--- src/rtl/hazard_flush_ctrl.sv ---
// Decode-side sequencing: scoreboard RAW interlock, jump squash train
// and memory-wait freeze for the front end.
module hazard_flush_ctrl #(
  parameter int DEPTH         = 3,
  parameter bit WB_BYPASS     = 1'b1,
  parameter int SQUASH_CYCLES = 2,
  parameter int CNT_W         = 16
) (
  input  logic             clk,
  input  logic             rst,
  input  logic [4:0]       a0,
  input  logic [4:0]       a1,
  input  logic             use_a0,
  input  logic             use_a1,
  input  logic [4:0]       a2_hazard,
  input  logic             jmp_taken,
  input  logic             mem_wait,
  output logic             stall,
  output logic             hold_front,
  output logic             bubble,
  output logic             squash,
  output logic [1:0]       state,
  output logic [CNT_W-1:0] hazard_cnt
);

  typedef enum logic [1:0] {
    S_RUN   = 2'd0,
    S_HAZ   = 2'd1,
    S_FLUSH = 2'd2,
    S_MEMW  = 2'd3
  } state_t;

  localparam int NCHK = WB_BYPASS ? DEPTH - 1 : DEPTH;
  localparam logic [2:0] FL_LOAD = 3'(SQUASH_CYCLES - 1);

  logic [DEPTH-1:0]      sb_v;
  logic [DEPTH-1:0][4:0] sb_r;
  logic [2:0]            flush_cnt;
  logic                  hit0;
  logic                  hit1;
  logic                  haz;
  state_t                st;

  // writeback slot is skipped when the regfile forwards its write
  always_comb begin
    hit0 = 1'b0;
    hit1 = 1'b0;
    for (int i = 0; i < NCHK; i++) begin
      if (sb_v[i] && sb_r[i] == a0) hit0 = 1'b1;
      if (sb_v[i] && sb_r[i] == a1) hit1 = 1'b1;
    end
  end

  assign haz = rst &
               ((use_a0 & (a0 != 5'd0) & hit0) |
                (use_a1 & (a1 != 5'd0) & hit1));

  assign stall      = rst & mem_wait;
  assign squash     = rst & ~mem_wait &
                      (jmp_taken | (flush_cnt != 3'd0));
  assign bubble     = ~stall & ~squash & haz;
  assign hold_front = bubble;

  always_comb begin
    st = S_RUN;
    unique case (1'b1)
      stall:   st = S_MEMW;
      squash:  st = S_FLUSH;
      bubble:  st = S_HAZ;
      default: st = S_RUN;
    endcase
  end

  assign state = st;

  always_ff @(posedge clk or negedge rst) begin
    if (!rst) begin
      sb_v       <= '0;
      sb_r       <= '0;
      flush_cnt  <= 3'd0;
      hazard_cnt <= '0;
    end else if (!stall) begin
      sb_v[0] <= (a2_hazard != 5'd0) & ~bubble & ~squash;
      sb_r[0] <= a2_hazard;
      for (int i = 1; i < DEPTH; i++) begin
        sb_v[i] <= sb_v[i-1];
        sb_r[i] <= sb_r[i-1];
      end
      if (jmp_taken)
        flush_cnt <= FL_LOAD;
      else if (flush_cnt != 3'd0)
        flush_cnt <= flush_cnt - 3'd1;
      if (bubble && hazard_cnt != '1)
        hazard_cnt <= hazard_cnt + CNT_W'(1);
    end
  end

endmodule

--- config.mk ---
export PLATFORM = ihp-sg13g2
export DESIGN_NAME = hazard_flush_ctrl
export DESIGN_NICKNAME = d
export VERILOG_FILES = /design/src/rtl/hazard_flush_ctrl.sv
export SDC_FILE = /design/constraint.sdc
export NUM_CORES = 1
export LEC_CHECK = 0
export BUFFER_PORTS_ARGS = -buffer_cell sg13g2_buf_4
export CAP_MARGIN = 20
export CELL_PAD_IN_SITES_DETAIL_PLACEMENT = 0
export CELL_PAD_IN_SITES_GLOBAL_PLACEMENT = 1
export CORE_MARGIN = 22
export CORE_UTILIZATION = 43
export CTS_BUF_LIST = sg13g2_buf_16
export CTS_CLUSTER_DIAMETER = 120
export CTS_CLUSTER_SIZE = 4
export DETAILED_ROUTE_END_ITERATION = 6
export PLACE_DENSITY = 0.87
export SLEW_MARGIN = 20
export SYNTH_ARGS = -nofsm -noshare
export SYNTH_HDL_FRONTEND = slang
export SYNTH_SLANG_ARGS = --single-unit
--- constraint.sdc ---
create_clock -name clk -period 2.2 [get_ports clk]
set_clock_uncertainty 0.2 [all_clocks]
set_input_delay 0.55 -clock clk [delete_from_list [all_inputs] [get_ports clk]]
set_output_delay 0.55 -clock clk [all_outputs]
set_load 0.01 [all_outputs]
After elaboration in Yosys (flattened, before gate mapping)
Cells that the tools add are included.
{"block": "word_totals", "ff_bits": 31, "latchBits": 0, "mem_bits_rw": 0, "romBits": 0, "input_bits": 21, "out_inout_bits": 22, "word_cells": 49, "mem_count": 0}
{"block": "classes", "n_addsub": 2, "mul": 0, "n_div": 0, "order_cmp": 0, "n_eq_ne": 5, "shifts": 0, "mux": 7, "bitwise": 18, "n_reduce_logical": 12}
{"cell": "5-bit == test", "n": 4}
{"cell": "16-bit by 1-bit adder with 16-bit output, second input constant", "n": 1}
{"cell": "16-bit != test, second input constant", "n": 1}
{"cell": "5-bit nonzero test", "n": 3}
{"cell": "1-bit AND", "n": 12}
{"cell": "3-bit 2-to-1 mux", "n": 2}
{"cell": "2-bit one-hot mux with 3 select lines", "n": 1}
{"cell": "1-bit logical AND", "n": 5}
{"cell": "1-bit 2-to-1 mux", "n": 4}
{"cell": "1-bit inverter", "n": 4}
{"cell": "2-bit AND reduction", "n": 2}
{"cell": "3-bit nonzero test", "n": 1}
{"cell": "3-bit by 1-bit subtractor with 3-bit output, second input constant", "n": 1}
{"cell": "1-bit bitwise OR", "n": 2}
{"cell": "2-bit nonzero test", "n": 1}

Depth between registers and ports, before layout
Gate-level depths: netlist of run 1.
{"block": "logic_depth", "word_depth": 11, "depth_mapped": 8, "mapped_depth_nobuf": 7}

Worst setup path before layout of run 1
OpenSTA, ideal clock, no wires.
{"block": "synth_path", "path_kind": "input to output", "start": "input jmp_taken", "end": "output state[0]", "t_arrival_ns": 1.385, "required_time_ns": 1.450, "setup_slack_ns": 0.065, "stages": 7, "cell_sequence": "nor4_1 nand3_1 nor2_1 inv_1 o21ai_1 buf_1 nand2b_1"}
{"block": "synth_between", "elab_chain_len": 6}
{"item": "from (decl)", "line_no": "16", "rtl": "input logic jmp_taken,"}
{"item": "1-bit bitwise OR", "line_no": "60", "rtl": "(jmp_taken | (flush_cnt != 3'd0));"}
{"item": "1-bit AND", "line_no": "59", "rtl": "assign squash = rst & ~mem_wait &"}
{"item": "1-bit inverter", "line_no": "61", "rtl": "assign bubble = ~stall & ~squash & haz;"}
{"item": "1-bit AND (2 in a row)", "line_no": "61"}
{"item": "named net bubble", "line_no": "20", "rtl": "output logic bubble,"}
{"item": "2-bit one-hot mux with 3 select lines", "line_no": "66", "rtl": "unique case (1'b1)"}
{"item": "to (decl)", "line_no": "22", "rtl": "output logic [1:0] state,"}
The timed path passes the listed nets, and every way through them passes these cells.

Worst setup path after layout of run 1
{"block": "layout_path", "start": "input a0[2]", "end": "output bubble"}
{"block": "layout_between", "elab_chain_len": 8, "elab_cells_between_ends": 12, "cone_classes": "eq/ne (2); mux (2); bitwise (5); reduce/logical (3)"}
{"item": "from (decl)", "line_no": "11", "rtl": "input logic [4:0] a0,"}
{"item": "5-bit == test", "line_no": "49", "rtl": "if (sb_v[i] && sb_r[i] == a0) hit0 = 1'b1;"}
{"item": "1-bit logical AND", "line_no": "49"}
{"item": "1-bit 2-to-1 mux (2 in a row)", "line_no": "49"}
{"item": "1-bit AND *", "line_no": "55", "rtl": "((use_a0 & (a0 != 5'd0) & hit0) |"}
{"item": "1-bit bitwise OR *", "line_no": "55"}
{"item": "1-bit AND *", "line_no": "54", "rtl": "assign haz = rst &"}
{"item": "1-bit AND *", "line_no": "61"}
{"item": "to (decl)", "line_no": "20"}
Mark *: on every way between the ends. The rest lies on a longest branch, timed or not.

==> impl_metrics.yaml, run 1 <==
status:
  outcome: "complete, no violations"
clock_network:
  clk_latency_ns: 0.16
  holdBufCountCts: 0
  clkSinkCount: 31
  cts_tree: "done"
  cts_max_level: 3
  cts-root-buf: "buf_16"
  clk_path_buf_depth: 2
  clk_pin_slew_ns: 0.02
  cts_made_buffers: 9
place:
  port_buffers: 42
  hpwl_mm: 4.82
  place_congestion: 0.544
  placed_cells: 213
worst_setup_path:
  crit_start: "a0[2]"
  crit_chain: "buf_4 -> xor2_1 -> nor4_1 -> a22oi_1 -> o21ai_1 -> buf_2 -> buf_8"
  cp-end-kind: "output pin"
  r2r-start: "hazard_cnt[1]"
  cp-start-kind: "input pin"
  path_buf_inv: 3
  crit_family: "compound AO/OA/AOI/OAI gates"
  cpMaxStageDelayCell: "o21ai_1"
  worst_ep_arrival_time_ns: 1.44
  slowest_delay_ns: 0.19
  cp.required_ns: 1.45
  worstSetupPathType: "in -> out"
  critPathMaxFanout: 3
floorplanning:
  dieHeight_um: 128
  initial_core_util: 0.455
  die_x_um: 128
  io_pins: 43
  floorplan.rows: 21
  fp.coreArea_mm2: 0.00663
  design.die.area_mm2: 0.0163
  taps: 0
final_layout:
  multi_input_area_mm2: 0.00144
  area_growth_pct: 39.8
  fin_cells: 227
  nets: 249
  antenna_cells: 0
  layout-drive-gt1-share: 0.264
  final_common_cell: "buf_4"
  regArea_mm2: 0.00152
  final_cell_mix: "buf_4, dfrbpq_1, xor2_1"
  nFillCells: 312
grt:
  overflow: 0
  gr-usage-all-layers: 0.0552
  grt_max_degree: 9
  gr-usage-metal3: 0.0850
  grt_pass1_vias: 1477
  metal4_usage: 0
  grt_pass1_wl_mm: 9.67
  metal2_usage: 0.143
  antenna_found_initial: 0
  busiest_layer: "Metal2"
detailed_routing:
  wl_per_cell_um: 27.1
  drc: 0
  antenna_left: 0
  vias_per_cell: 5.96
  drt-total-wl_mm: 6.16
  dr.pass1.iters: 4
  drtIter0Drc: 80
  num_vias: 1354
yosys:
  synthCells: 161
  syn_area_per_cell_um2: 18.7
  synthesis.area_mm2: 0.00302
  synth_seq_cells: 31
  synth_cell_type_count: 25
  ys_warn_count: 1
  synth_fp_nets: 182
  yosysSeqAreaShare: 0.504
pwr:
  irDropWorstVdd_mv: 5.80
  p_per_area_mw_per_mm2: 410
  leakagePower_nw: 192
sta:
  fmax_mhz: 456
  layout_min_cycle_time_ns: 2.19
  rsz0062_at_grt: "true"
  hold_viol_final: 0
  finalSetupViolations: 0
  fin_tns_setup_ns: 0
  drv_slew: 0
  whs_ns: 0.0854
  drv_fanout: 0
  relSlewSlack: 0.901
  min_period_over_period: 0.996
  worst_pin_slew_ns: 0.249
hold_path:
  hold_start: "hazard_cnt[8]"
  hold_path_class: "reg -> reg"
flow_run:
  drv_cap: 0
-- area by class of cell --
| cell class | count | area share |
|---|---|---|
| clock buffer | 9 | 0.0968 |
| timing repair buffer | 60 | 0.188 |
| multi-input combinational | 117 | 0.342 |
| inverter | 9 | 0.0120 |
| sequential | 31 | 0.360 |
| clock inverter | 1 | 0.00129 |
-- worst paths after layout --
check | endpoint | slack, ns | cells after the start
worst min register to register | hazard_cnt[8] | 0.09 | 1
max in group asynchronous | hazard_cnt[0] | 0.35 | 5
min in group asynchronous | flush_cnt[2] | 0.40 | 1
worst min-delay path | hazard_cnt[8] | 0.09 | 1
worst max register to register | hazard_cnt[9] | 0.25 | 8
worst max-delay path | bubble | 0.009 | 7
-- cell families after synthesis --
kind of cell | after synthesis | synth area share
buffers and inverters | 13 | 0.0313
flip-flops | 31 | 0.504
AND/OR/NAND/NOR | 59 | 0.189
AO/OA/AOI/OAI | 12 | 0.0391
multiplexers | 13 | 0.0782
XOR/XNOR | 33 | 0.159
-- what timing repair did --
item                                    in CTS  in global routing
gates cloned                                 0                  0
endpoints found under the setup margin       3                  3
resized for setup                            2                  9
endpoints found under the hold margin        0                  0
setup buffers                                1                  3
pin swaps                                    1                  5
-- power breakdown --
| group | switching (mW) | total, mW | internal (mW) |
|---|---|---|---|
| clock network | 0.204 | 0.798 | 0.594 |
| registers | 0.0231 | 0.809 | 0.786 |
| logic | 0.0506 | 0.123 | 0.0727 |
-- metrics by stage --
stage	setup slack, ns	util	total power [mW]	cell area [um2]
after floorplan	0.0647	-	0.867	3020
after global placement	0.0379	0.555	0.925	3680
after global routing	-0.0822	0.636	1.77	4220
final	0.00941	0.636	1.73	4220
after CTS	0.0107	0.621	1.73	4120
after detailed placement	-0.0781	0.555	0.929	3680
-- synth_stat cells --
cell type / n / share of area
or4_1: 2 / 0.0096
mux2_1: 13 / 0.078
buf_8: 1 / 0.0078
nor3_2: 1 / 0.0054
nor4_1: 7 / 0.025
xnor2_1: 13 / 0.063
nor3_1: 1 / 0.0030
a22oi_1: 3 / 0.011
nand3b_1: 2 / 0.0084
nand3_1: 7 / 0.021
dfrbpq_1: 31 / 0.50
xor2_1: 20 / 0.096
nor2_1: 10 / 0.024
nand2_1: 6 / 0.014
or3_1: 1 / 0.0042
and2_1: 7 / 0.021
buf_1: 3 / 0.0072
a21oi_1: 1 / 0.0030
nand4_1: 8 / 0.029
and4_2: 1 / 0.0054
nand2b_1: 5 / 0.015
nor2b_1: 1 / 0.0030
inv_1: 9 / 0.016
a21o_1: 1 / 0.0042
o21ai_1: 7 / 0.021
-- metal layers --
| metal | part of all wire | up-vias | wire length (um) |
|---|---|---|---|
| Metal5 | 0 | - | 0 |
| Metal2 | 0.53 | 613 | 3270 |
| Metal1 | - | 717 | - |
| Metal4 | 0.017 | 0 | 104 |
| Metal3 | 0.45 | 24 | 2790 |
-- flip-flops by register name, indices dropped and copies added, names as in the netlist --
signal	flops
hazard_cnt	16
sb_r	10
flush_cnt	3
sb_v	2
(Power assumes the default switching activity.)
==> run 2, diff against run 1 <==
REMOVE_ABC_BUFFERS = 1   (was unset)
==> run 2 against run 1 <==
- critical path depth is 1 higher
- utilization decreased by 0.60 points
- worst setup slack improved by 0.0044 ns
- maximum frequency grew 0.20%
- sequential share of layout area up 0.34 points
- critical path type unchanged
- combinational power shrank 3%
- non-clock buffer count increased by 1
==> impl_metrics.yaml, run 2 (synthesis results as in run 1) <==
place:
  hpwl_mm: 4.82
  place_congestion: 0.538
  port_buffers: 42
  dpl_worst_slack_ns: -0.0330
floorplanning:
  io_pins: 43
  die_x_um: 128
  fp.coreArea_mm2: 0.00663
  dieHeight_um: 128
  taps: 0
  floorplan.rows: 21
  initial_core_util: 0.455
  design.die.area_mm2: 0.0163
detailed_routing:
  drt-total-wl_mm: 5.87
  vias_per_cell: 5.82
  dr.pass1.iters: 4
  num_vias: 1327
  drc: 0
  drtIter0Drc: 63
  wl_per_cell_um: 25.7
  antenna_left: 0
final_layout:
  layout-drive-gt1-share: 0.250
  multi_input_area_mm2: 0.00143
  nFillCells: 319
  largest-register: "hazard_cnt"
  antenna_cells: 0
  reg_top3: "hazard_cnt: 16 flops, sb_r: 10 flops, flush_cnt: 3 flops"
  largest_register_ffs: 16
  regArea_mm2: 0.00152
  final_common_cell: "buf_4"
  nets: 250
  final_cell_mix: "buf_4, dfrbpq_1, xor2_1"
  area_growth_pct: 38.5
worst_setup_path:
  worst_ep_arrival_time_ns: 1.44
  cp-end-kind: "output pin"
  worstSetupPathType: "in -> out"
  cp-start-kind: "input pin"
  critPathMaxFanout: 3
  cp.required_ns: 1.45
sta:
  hold_viol_final: 0
  relSlewSlack: 0.907
  drv_slew: 0
  worst_pin_slew_ns: 0.232
  drv_fanout: 0
  rsz0062_at_grt: "true"
  whs_ns: 0.0932
  min_period_over_period: 0.994
  final.setup.worst_slack_ns: 0.0138
  fmax_mhz: 457
  layout_min_cycle_time_ns: 2.19
  finalSetupViolations: 0
clock_network:
  holdBufCountCts: 0
  cts_max_level: 3
  cts_made_buffers: 9
  cts-root-buf: "buf_16"
  cts_tree: "done"
  clkSinkCount: 31
  clk_path_buf_depth: 2
  clk_pin_slew_ns: 0.02
  clk_latency_ns: 0.16
pwr:
  p_per_area_mw_per_mm2: 411
  leakagePower_nw: 191
  irDropWorstVdd_mv: 4.59
grt:
  antenna_found_initial: 0
  gr-usage-metal3: 0.0772
  grt_pass1_wl_mm: 9.27
  overflow: 0
  metal4_usage: 0
  metal2_usage: 0.141
  gr-usage-all-layers: 0.0524
  grt_pass1_vias: 1398
  busiest_layer: "Metal2"
  grt_max_degree: 9
status:
  outcome: "complete, no violations"
hold_path:
  hold_path_class: "reg -> reg"
flow_run:
  drv_cap: 0
run 2: where the power goes:
| part | total (mW) | switching, mW | internal [mW] |
|---|---|---|---|
| clock network | 0.788 | 0.194 | 0.593 |
| registers | 0.808 | 0.0224 | 0.786 |
| logic | 0.119 | 0.0480 | 0.0709 |
run 2: through the flow:
stage	instance area [um2]	utilization	TNS (ns)	instances	power (mW)
floorplan	2970	-	-0.107	157	0.866
CTS	4140	0.625	0	228	1.72
global placement	3710	0.560	0	217	0.925
global route	4180	0.630	-0.225	228	1.76
detailed placement	3710	0.560	-0.0780	217	0.929
finish	4180	0.630	0	228	1.72
run 2: final timing paths:
check | end | cells past startpoint | from | slack [ns]
worst min-delay path | hazard_cnt[12] | 1 | hazard_cnt[12] | 0.09
worst max register to register | hazard_cnt[9] | 8 | hazard_cnt[1] | 0.29
worst max-delay path | bubble | 8 | a1[3] | 0.01
max in group asynchronous | sb_r[7] | 4 | rst | 0.72
min in group asynchronous | hazard_cnt[6] | 2 | rst | 0.61
worst min register to register | hazard_cnt[12] | 1 | hazard_cnt[12] | 0.09
run 2: what timing repair did:
item / 4_1_cts / 5_1_grt
pin swaps: 2 / 5
setup endpoints to repair: 3 / 3
resized for setup: 1 / 4
setup buffers: 1 / 0
hold endpoints to repair: 0 / 0
run 2: worst max-delay path, stage by stage:
cell and delay (ns):
buf_4 0.07, xor2_1 0.10, nor4_1 0.18, a22oi_1 0.13, nand2b_1 0.10, o21ai_1 0.08
buf_2 0.15, buf_8 0.08
run 2: per-layer routing:
layer | share of wire | vias to the layer above | routed length [um]
Metal2 | 0.57 | 600 | 3370
Metal1 | - | 717 | -
Metal5 | 0 | - | 0
Metal4 | 0.0084 | 0 | 49
Metal3 | 0.42 | 10 | 2450
run 2: final cells by class:
| class | count | area share |
|---|---|---|
| sequential | 31 | 0.364 |
| multi-input combinational | 117 | 0.342 |
| timing repair buffer | 61 | 0.184 |
| clock buffer | 9 | 0.0977 |
| inverter | 9 | 0.0117 |
| clock inverter | 1 | 0.00130 |
==> run 3, diff against run 2 <==
ABC_AREA = 1   (was unset)
CORE_ASPECT_RATIO = 0.5   (was unset)
CORE_UTILIZATION = 42   (was 43)
PLACE_DENSITY = 0.88   (was 0.87)
==> run 3 against run 2 <==
- via count up 25%
- combinational power up 37%
- cell count up 35%
- utilization down 4.5 points
- global-route usage down 0.20 points
- clock power up 0.9%
- sequential power up 3.5%
- worst setup slack better by 0.031 ns
- highest routed layer unchanged
==> impl_metrics.yaml, run 3 <==
final_layout:
  fin_area_mm2: 0.00443
  final_cell_mix: "nand2_1, buf_4, inv_1, dfrbpq_1"
  largest-register: "hazard_cnt"
  area_growth_pct: 33.8
  largest_register_ffs: 16
  final_common_cell: "nand2_1"
  multi_input_area_mm2: 0.00158
  reg_top3: "hazard_cnt: 16 flops, sb_r: 10 flops, flush_cnt: 3 flops"
  nets: 330
  nFillCells: 406
  layout-drive-gt1-share: 0.208
  regArea_mm2: 0.00152
  antenna_cells: 0
clock_network:
  clkSinkCount: 31
  cts_tree: "done"
  cts_max_level: 3
  clk_path_buf_depth: 2
  clk_pin_slew_ns: 0.02
  cts-root-buf: "buf_16"
  cts_made_buffers: 9
  clk_latency_ns: 0.16
yosys:
  ys_top_cells_by_count: "nand2_1, inv_1, dfrbpq_1"
  synth_most_common_cell: "nand2_1"
  yosys_most_used_dff: "dfrbpq_1"
  synth_cell_type_count: 20
  synthCells: 245
  synth_top_area_share: 0.458
  synth_largest_area_cell: "dfrbpq_1"
  synth_area_leaders: "dfrbpq_1, nand2_1, nand3_1"
  syn_area_per_cell_um2: 13.5
  synth_seq_cells: 31
  synthesis.area_mm2: 0.00331
  yosysSeqAreaShare: 0.458
  ys_warn_count: 1
detailed_routing:
  wl_metal3_mm: 2.53
  drtIter0Drc: 89
  dr_wl_metal4_um: 89
  num_vias: 1663
  wl_metal2_mm: 3.81
  dr.max_layer_used: "Metal4"
  antenna_left: 0
  vias_per_cell: 5.40
  drt-total-wl_mm: 6.44
  wl_per_cell_um: 20.9
  dr.pass1.iters: 4
  drc: 0
sta:
  finalSetupViolations: 0
  whs_ns: 0.0866
  drv_fanout: 0
  fmax_mhz: 464
  hold_viol_final: 0
  rsz0062_at_grt: "true"
  final.setup.worst_slack_ns: 0.0450
  layout_min_cycle_time_ns: 2.15
  worst_pin_slew_ns: 0.205
  relSlewSlack: 0.918
  drv_slew: 0
  fin_tns_setup_ns: 0
  min_period_over_period: 0.980
hold_path:
  min_to: "flush_cnt[2]"
  hold_start: "flush_cnt[2]"
  min_delay_path_depth: 2
  hold_path_class: "reg -> reg"
worst_setup_path:
  cp-end-kind: "output pin"
  r2r-start: "hazard_cnt[0]"
  reg2reg_to: "hazard_cnt[1]"
  cp.required_ns: 1.45
  critPathMaxFanout: 3
  worstSetupPathType: "in -> out"
  ff2ff_setup_slack_ns: 0.29
  cp-start-kind: "input pin"
  rr_worst_depth: 10
  worst_ep_arrival_time_ns: 1.40
grt:
  grt_pass1_wl_mm: 10.2
  gr-usage-all-layers: 0.0504
  overflow: 0
  grt_pass1_vias: 1709
  grt_max_degree: 9
  antenna_found_initial: 0
place:
  port_buffers: 42
  place_congestion: 0.479
  hpwl_mm: 5.14
  placed_cell_area_mm2: 0.00398
  dpl_worst_slack_ns: 0.0280
floorplanning:
  initial_core_util: 0.437
  fp.coreArea_mm2: 0.00758
  taps: 0
  dieHeight_um: 107
  io_pins: 43
  design.die.area_mm2: 0.0181
  die_x_um: 170
  floorplan.rows: 16
pwr:
  p_per_area_mw_per_mm2: 405
  power_mw: 1.79
  leakagePower_nw: 231
  irDropWorstVdd_mv: 6.17
status:
  outcome: "complete, no violations"
flow_run:
  drv_cap: 0
run 3: cell count changes in the layout (fill, tap and decap cells not counted), sizes merged, moves of 4 or more:
cell,before,now
xnor2,13,7
nor4,7,3
nand3,7,22
nor2b,1,7
inv,10,33
mux2,13,0
nor2,10,19
and2,7,0
nand4,8,3
nor3,2,7
xor2,20,7
nand2,6,62
a21oi,1,12
o21ai,7,22
run 3: routing by layer:
| layer | global-route usage | vias to the layer above |
|---|---|---|
| Metal4 | 0 | 0 |
| Metal2 | 0.140 | 714 |
| Metal3 | 0.0716 | 14 |
| Metal1 | - | 935 |
| Metal5 | 0 | - |
run 3: cells by family (layout without fill, tap and decap cells):
kind of cell	after synthesis	after routing	share of synthesized area
AND/OR/NAND/NOR	126	126	0.313
buffers and inverters	39	102	0.0706
AO/OA/AOI/OAI	35	35	0.0969
flip-flops	31	31	0.458
XOR/XNOR	14	14	0.0613
run 3: cell type report:
cell class,instances,share of cell area
clock buffer,9,0.0921
clock inverter,1,0.00123
inverter,32,0.0401
multi-input combinational,175,0.356
sequential,31,0.342
timing repair buffer,60,0.168
run 3: where the power goes:
group          internal [mW]  switching (mW)
logic                 0.0817          0.0817
registers              0.807          0.0292
clock network          0.594           0.201
total                   1.48           0.312
run 3: worst max path at each step:
| stage | start | end | slack [ns] | cells past startpoint |
|---|---|---|---|---|
| 2_1_floorplan | mem_wait | state[0] | -0.24 | 5 |
| 3_3_place_gp | a0[3] | bubble | 0.04 | 11 |
| 3_5_place_dp | a1[4] | hold_front | 0.03 | 9 |
| 4_1_cts | a1[4] | hold_front | 0.02 | 9 |
| 5_1_grt | a0[4] | hold_front | -0.03 | 9 |
| 6_report | a0[4] | hold_front | 0.05 | 9 |
run 3: per-stage QoR:
step	instances	util
after floorplan	238	-
after global placement	296	0.525
after detailed placement	296	0.525
after CTS	306	0.580
after global routing	308	0.585
final	308	0.585
run 3: timing repair:
action	4_1_cts	5_1_grt
endpoints found under the setup margin	0	15
hold endpoints to repair	0	0
gates resized for setup	0	7
hold buffers	0	0
setup buffers	0	2
run 3: critical path: stages:
cell and delay, ns:
buf_4 0.07, xor2_1 0.11, nor3_2 0.09, nand3_1 0.10, o21ai_1 0.06, nand2_1 0.09
a21oi_2 0.12, buf_2 0.12, buf_4 0.09
